**src/rtl/ydevice_pkg.sv**
```systemverilog
// rtl/ydevice_pkg.sv - state encoding and LFSR constants shared by ydevice_rx and ydevice_seqchk
package ydevice_pkg;

  typedef enum logic [1:0] {
    IDLE = 2'd0,
    ACK  = 2'd1,
    GAP  = 2'd2
  } state_t;

  localparam logic [15:0] LFSR_SEED = 16'hACE1;
  // Taps 16,14,13,11 expressed as bit positions of a right-shifting register.
  localparam logic [15:0] LFSR_TAPS = 16'h002D;

  function automatic logic [15:0] lfsr_next(input logic [15:0] s);
    return {^(s & LFSR_TAPS), s[15:1]};
  endfunction

endpackage

```
**src/rtl/ydevice_seqchk.sv**
```systemverilog
// rtl/ydevice_seqchk.sv - incrementing-sequence checker with saturating error count and sticky flag
module ydevice_seqchk
  import ydevice_pkg::*;
#(
  parameter int DW        = 4,
  parameter int CW        = 8,
  parameter bit SEQ_CHECK = 1'b1
) (
  input  logic          clk_i,
  input  logic          rst_i,
  input  logic          cap,
  input  logic [DW-1:0] dat,
  output logic [CW-1:0] err_cnt,
  output logic          err_flag
);

  logic [DW-1:0] exp_dat;
  logic          seq_valid;

  // exp_dat is always reloaded from the captured word, so one bad word costs one error.
  always_ff @(posedge clk_i) begin
    if (rst_i) begin
      exp_dat   <= '0;
      seq_valid <= 1'b0;
      err_cnt   <= '0;
      err_flag  <= 1'b0;
    end else if (cap) begin
      exp_dat   <= dat + 1'b1;
      seq_valid <= 1'b1;
      if (SEQ_CHECK && seq_valid && (dat != exp_dat)) begin
        if (err_cnt != '1) err_cnt <= err_cnt + 1'b1;
        err_flag <= 1'b1;
      end
    end
  end

endmodule

```
**src/rtl/ydevice_rx.sv**
```systemverilog
// rtl/ydevice_rx.sv - dummy Y-port receiver: ack pulse, capture, counters; YDEVICE_RX_RANDOM_STALL_EN adds LFSR stalls
module ydevice_rx
  import ydevice_pkg::*;
#(
  parameter int DW        = 4,
  parameter int CW        = 8,
  parameter bit SEQ_CHECK = 1'b1
) (
  input  logic          clk_i,
  input  logic          rst_i,
  input  logic          validrx,
  input  logic [DW-1:0] dat_o,
  output logic          ackrx,
  input  logic          hold_i,
  output logic [DW-1:0] last_dat,
  output logic [CW-1:0] rx_cnt,
  output logic [CW-1:0] err_cnt,
  output logic          err_flag
);

  state_t state, state_nxt;
  logic   cap;
  logic   stall;

`ifdef YDEVICE_RX_RANDOM_STALL_EN
  logic [15:0] lfsr;

  always_ff @(posedge clk_i) begin
    if (rst_i) lfsr <= LFSR_SEED;
    else       lfsr <= lfsr_next(lfsr);
  end

  assign stall = (lfsr[1:0] == 2'b00);
`else
  assign stall = 1'b0;
`endif

  // ACK and GAP ignore validrx/hold_i so a started pulse always completes.
  always_comb begin
    state_nxt = state;
    cap       = 1'b0;
    case (state)
      IDLE: begin
        if (validrx && !hold_i && !stall) begin
          cap       = 1'b1;
          state_nxt = ACK;
        end
      end
      ACK:     state_nxt = GAP;
      GAP:     state_nxt = IDLE;
      default: state_nxt = IDLE;
    endcase
  end

  always_ff @(posedge clk_i) begin
    if (rst_i) begin
      state    <= IDLE;
      ackrx    <= 1'b0;
      last_dat <= '0;
      rx_cnt   <= '0;
    end else begin
      state <= state_nxt;
      ackrx <= cap;
      if (cap) begin
        last_dat <= dat_o;
        if (rx_cnt != '1) rx_cnt <= rx_cnt + 1'b1;
      end
    end
  end

  ydevice_seqchk #(
    .DW       (DW),
    .CW       (CW),
    .SEQ_CHECK(SEQ_CHECK)
  ) u_seqchk (
    .clk_i   (clk_i),
    .rst_i   (rst_i),
    .cap     (cap),
    .dat     (dat_o),
    .err_cnt (err_cnt),
    .err_flag(err_flag)
  );

endmodule

```
**config.mk**
```make
export PLATFORM = asap7
export DESIGN_NAME = ydevice_rx
export DESIGN_NICKNAME = d
export VERILOG_FILES = /design/src/rtl/ydevice_pkg.sv /design/src/rtl/ydevice_seqchk.sv /design/src/rtl/ydevice_rx.sv
export SDC_FILE = /design/constraint.sdc
export NUM_CORES = 1
export LEC_CHECK = 0
export BUFFER_PORTS_ARGS = -buffer_cell BUFx2_ASAP7_75t_R
export CAP_MARGIN = 20
export CORE_MARGIN = 1
export CORE_UTILIZATION = 40
export CORNER = BC
export CTS_CLUSTER_DIAMETER = 40
export DETAILED_ROUTE_END_ITERATION = 7
export GPL_TIMING_DRIVEN = 0
export HOLD_SLACK_MARGIN = 8.0
export PLACE_DENSITY = 0.72
export SLEW_MARGIN = 10
export SYNTH_ARGS = -nofsm -noshare
export SYNTH_HDL_FRONTEND = slang
export SYNTH_SLANG_ARGS = --single-unit
```
**constraint.sdc**
```tcl
# times in ps, capacitances in fF
create_clock -name clk_i -period 240 [get_ports clk_i]
set_input_delay 48 -clock clk_i [delete_from_list [all_inputs] [get_ports clk_i]]
set_output_delay 48 -clock clk_i [all_outputs]
set_load 5 [all_outputs]
```
# After elaboration in Yosys (flattened, before gate mapping)
# Cells that the tools add are included.
# word_totals
ff_bits	29
output_inout_bits	22
wordCells	27
# classes
add_sub_neg	3
eq_ne	5
muxes	4
n_reduce_logical	7
# op_table
op	count
8-bit by 1-bit adder with 8-bit output, second input constant	2
8-bit inequality test, second input constant	2
4-bit by 1-bit adder with 4-bit output, second input constant	1
4-bit inequality test	1
2-bit case mux with 2 select lines	1
2-bit AND reduction	2
3-bit AND reduction	1
2-bit by 1-bit equality test with 1-bit output, second input constant	1
1-bit logical AND	2
2-bit logical NOT	1
1-bit two-way mux	2
2-bit two-way mux	1
2-bit inequality test, second input constant	1
1-bit logical NOT	1

# Depth between registers and ports, before layout
# depth
ltp_word	5
ltp_mapped	6
mapped_depth_nobuf	4

# By module
# From an unflattened synthesis, not the netlist that was laid out.
# unflattened
cells_unflattened	171
area_unflattened_um2	22.745
# by_module_without_submodules
mod	instances	cells_per_inst	area_per_inst_um2	seq_area_each_um2
ydevice_seqchk	1	94	13.064	4.082
ydevice_rx	1	77	9.681	4.374

# Least setup slack after synthesis
# OpenSTA, ideal clock, no wires.
# synth_timing
kind	input to register
startpoint	in dat_o[0]
endpoint	reg u_seqchk.err_cnt[0]
setup_time_ps	15.1
t_arrival_ps	157.1
slack_ps	67.9
stages	6
path_buffers	2
cell_sequence	BUFx3 -> XOR2x1 -> AND4x1 -> BUFx4f -> OA31x2 -> OA21x2
# synth_between
elab_chain_len	3
# synth_rtl
item	line_no	rtl
start: declaration	ydevice_rx.sv:12	input logic [DW-1:0] dat_o,
4-bit inequality test	ydevice_seqchk.sv:30	if (SEQ_CHECK && seq_valid && (dat != exp_dat)) begin
1-bit logical AND	ydevice_seqchk.sv:30	
3-bit AND reduction (no line)	-	
end signal: assignment	ydevice_seqchk.sv:31	if (err_cnt != '1) err_cnt <= err_cnt + 1'b1;
end: declaration	ydevice_seqchk.sv:13	output logic [CW-1:0] err_cnt,
# Every way passes these cells.
# A chain may end at the register's enable or synchronous reset.

# Worst setup path in the final report
# layout_timing
startpoint	reg rx_cnt[1]
endpoint	out rx_cnt[1]
# layout_lines
item	line_no	rtl
start: declaration	ydevice_rx.sv:16	output logic [CW-1:0] rx_cnt,
start signal: assignment	ydevice_rx.sv:66	if (rx_cnt != '1) rx_cnt <= rx_cnt + 1'b1;
# No word-level cell between the ends.

==> results.yml <==
placed_design:
  gp_congestion: 0.517
  io_buffers: 26
  dpl.hpwl_um: 305
  placed_cell_area_um2: 27.2
clocking:
  cts_root_buf: "BUFx2"
  cts_hold_buffers: 0
  clock_latency_ps: 36
  htreeDepth: 2
  cts_buffers: 5
  clk_path_buf_depth: 2
  cts_tree: "done"
  cts-resized-gates: 0
  cts_setup_buffers: 0
  cts_num_sinks: 29
  cts.clk_slew.worst_paths_ps: 20
global_route:
  grt_pass1_wl_um: 654
  grt_use_total_pct: 5.62
  grt_pass1_vias: 1547
  grt_overflow: 0
  grt_max_degree: 11
finish:
  fillers: 336
  stdcell_area_um2: 27.7
  fin_nets: 221
  synthToLayoutAreaGrowth_pct: 17.3
  final_util_pct: 48.2
  n_antenna_cell: 0
  seqCellArea_um2: 8.46
  multi_input_area_um2: 12.6
  layout_commonest_cell: "BUFx2"
  final_cell_mix: "BUFx2 (36), INVx1 (31), DFFHQNx1 (29)"
  drive_above_1_share_pct: 40.4
sta:
  max-slew-margin-rel_pct: 84.5
  rsz0062_at_grt: "false"
  hold_slack_ps: 24.3
  min_period_ps: 174
  period_share_pct: 72.7
  finalHoldViolCount: 0
  final_max_slew_viol_count: 0
  setup_viol: 0
  fmax_mhz: 5730
  tightest_slew_ps: 49.6
  finalSetupTns_ps: 0
  skew_ps: 2.72
synth:
  async_reset_ff_share_pct: 0
  syn_inst: 180
  yosysWarnings: 1
  synth_ff_type: "DFFHQNx1"
  syn_area_um2: 23.6
  synth.net_count: 188
  ys_seq_area_share_pct: 35.8
  synth-seq-cells: 29
  yosysUniqueCellTypes: 30
  syn_avg_cell_area_um2: 0.131
drt:
  drc: 0
  wirelength_um: 409
  routedWlPerCell_um: 1.52
  dr.pass1.iters: 2
  routed-via-count: 1645
  vias_per_cell: 6.12
  dr_wl_m3_um: 188
  final_antenna_net_count: 0
  dr.first_iter.drc_count: 22
  wl_m2_um: 171
  m4_length_um: 26
setup_path:
  crit_fanout: 5
  crit_chain: "INVx1 > BUFx2"
  rr_endpoint: "rx_cnt[6]"
  ff2ff_path_depth: 6
  timing.rr.start: "state[1]"
  endpoint_kind: "output pin"
  cp.arrival_ps: 126
  start_kind: "flop"
  cp.required_ps: 192
  crit_type: "reg -> out"
  cpMaxStageDelayCell: "DFFHQNx1"
  r2r_setup_slack_ps: 72
  critPathMaxStageDelay_ps: 48
floorplan:
  initial_core_util_pct: 41.1
  die_h_um: 9.69
  die_w_um: 9.69
  ioPinCount: 30
  dieArea_um2: 93.9
  row_count: 28
  core_area_um2: 57.6
power:
  power.density_nw_per_um2: 12900
  internal-power_uw: 261
  p_seq_share_pct: 54.6
  p_leak_nw: 17.3
  p_clk_share_pct: 29.3
  power_switching_uw: 96.9
  combPwrFrac_pct: 16.1
  switching_share_pct: 27.1
  ir_drop_v: 0.00224
worst_hold_path:
  hold_path_startpoint: "rst_i"
  hold_path_end: "rx_cnt[7]"
  hold_depth: 2
  min_path_type: "in -> reg"
status:
  status: "finished clean"
job:
  drv_cap: 0
final cells by class:
cell class	instances	share of cell area (%)
plain buffers	13	4.63
well taps	56	5.89
multi-input cells	107	45.3
flip-flops and latches	29	30.5
repair buffers	26	6.83
inverters	31	4.89
clock buffers	7	2.00
cell families (layout without fill, tap and decap cells):
family	count (synthesis)	after routing	share of synthesized area, %
AOI/OAI and AO/OA	36	36	20.5
xor gates and xnor gates	11	11	7.71
buffers and inverters	44	77	11.2
DFF	29	29	35.8
and+or+nand+nor	60	60	24.9
routing by layer:
metal	share of wire [%]	global-route usage (%)	up-vias
M1	-	-	678
M2	42	12.6	880
M3	46	10.3	62
M4	6.4	2.34	25
M5	5.4	2.35	0
M6	0	0	0
M7	0	0	-
cell usage after synthesis, types with 5 or more instances:
master    instances  share of area [%]
AND3x1            5                1.8
OR3x1             8                3.0
AND5x1            5                2.5
INVx1            31                5.7
OA211x2          12                5.9
DFFHQNx1         29                 36
OA21x2            8                3.5
NAND2x1           9                3.3
NOR2x1            9                3.3
OR4x1             8                3.5
power by group through the flow:
stage	clock network, mW	registers (mW)	logic, mW
CTS	0.106	0.195	0.0579
floorplan	0	0.202	0.0478
detailed placement	0	0.202	0.0577
finish	0.105	0.195	0.0575
global route	0.111	0.196	0.0598
global placement	0	0.202	0.0575
critical path: cells and delay by family (launching register included):
kind                   cells  cell delay [ps]
buffers and inverters      2               41
DFF                        1               48
stage by stage:
| step | worst slack, ps | power [mW] | instances |
|---|---|---|---|
| 2_1_floorplan | 67.9 | 0.250 | 180 |
| 3_3_place_gp | 52.3 | 0.260 | 262 |
| 4_1_cts | 65.7 | 0.360 | 269 |
| 6_report | 65.6 | 0.357 | 269 |
| 5_1_grt | 61.1 | 0.366 | 269 |
| 3_5_place_dp | 53.1 | 0.260 | 262 |
flip-flops by register name (all words and copies together) (netlist names):
name and flops:
rx_cnt 8, u_seqchk.err_cnt 8, last_dat 4, u_seqchk.exp_dat 4, state 2, ackrx 1, u_seqchk.err_flag 1, u_seqchk.seq_valid 1
worst max-delay path by stage:
stage | startpoint | endpoint | slack [ps] | cells after the start
finish | rx_cnt[1] | rx_cnt[1] | 66 | 2
global route | u_seqchk.err_cnt[6] | err_cnt[6] | 61 | 2
CTS | rx_cnt[1] | rx_cnt[1] | 66 | 2
detailed placement | validrx | rx_cnt[6] | 53 | 7
global placement | validrx | rx_cnt[6] | 52 | 7
floorplan | dat_o[0] | u_seqchk.err_cnt[0] | 68 | 6
No activity file was read; power rests on OpenSTA's default activity.
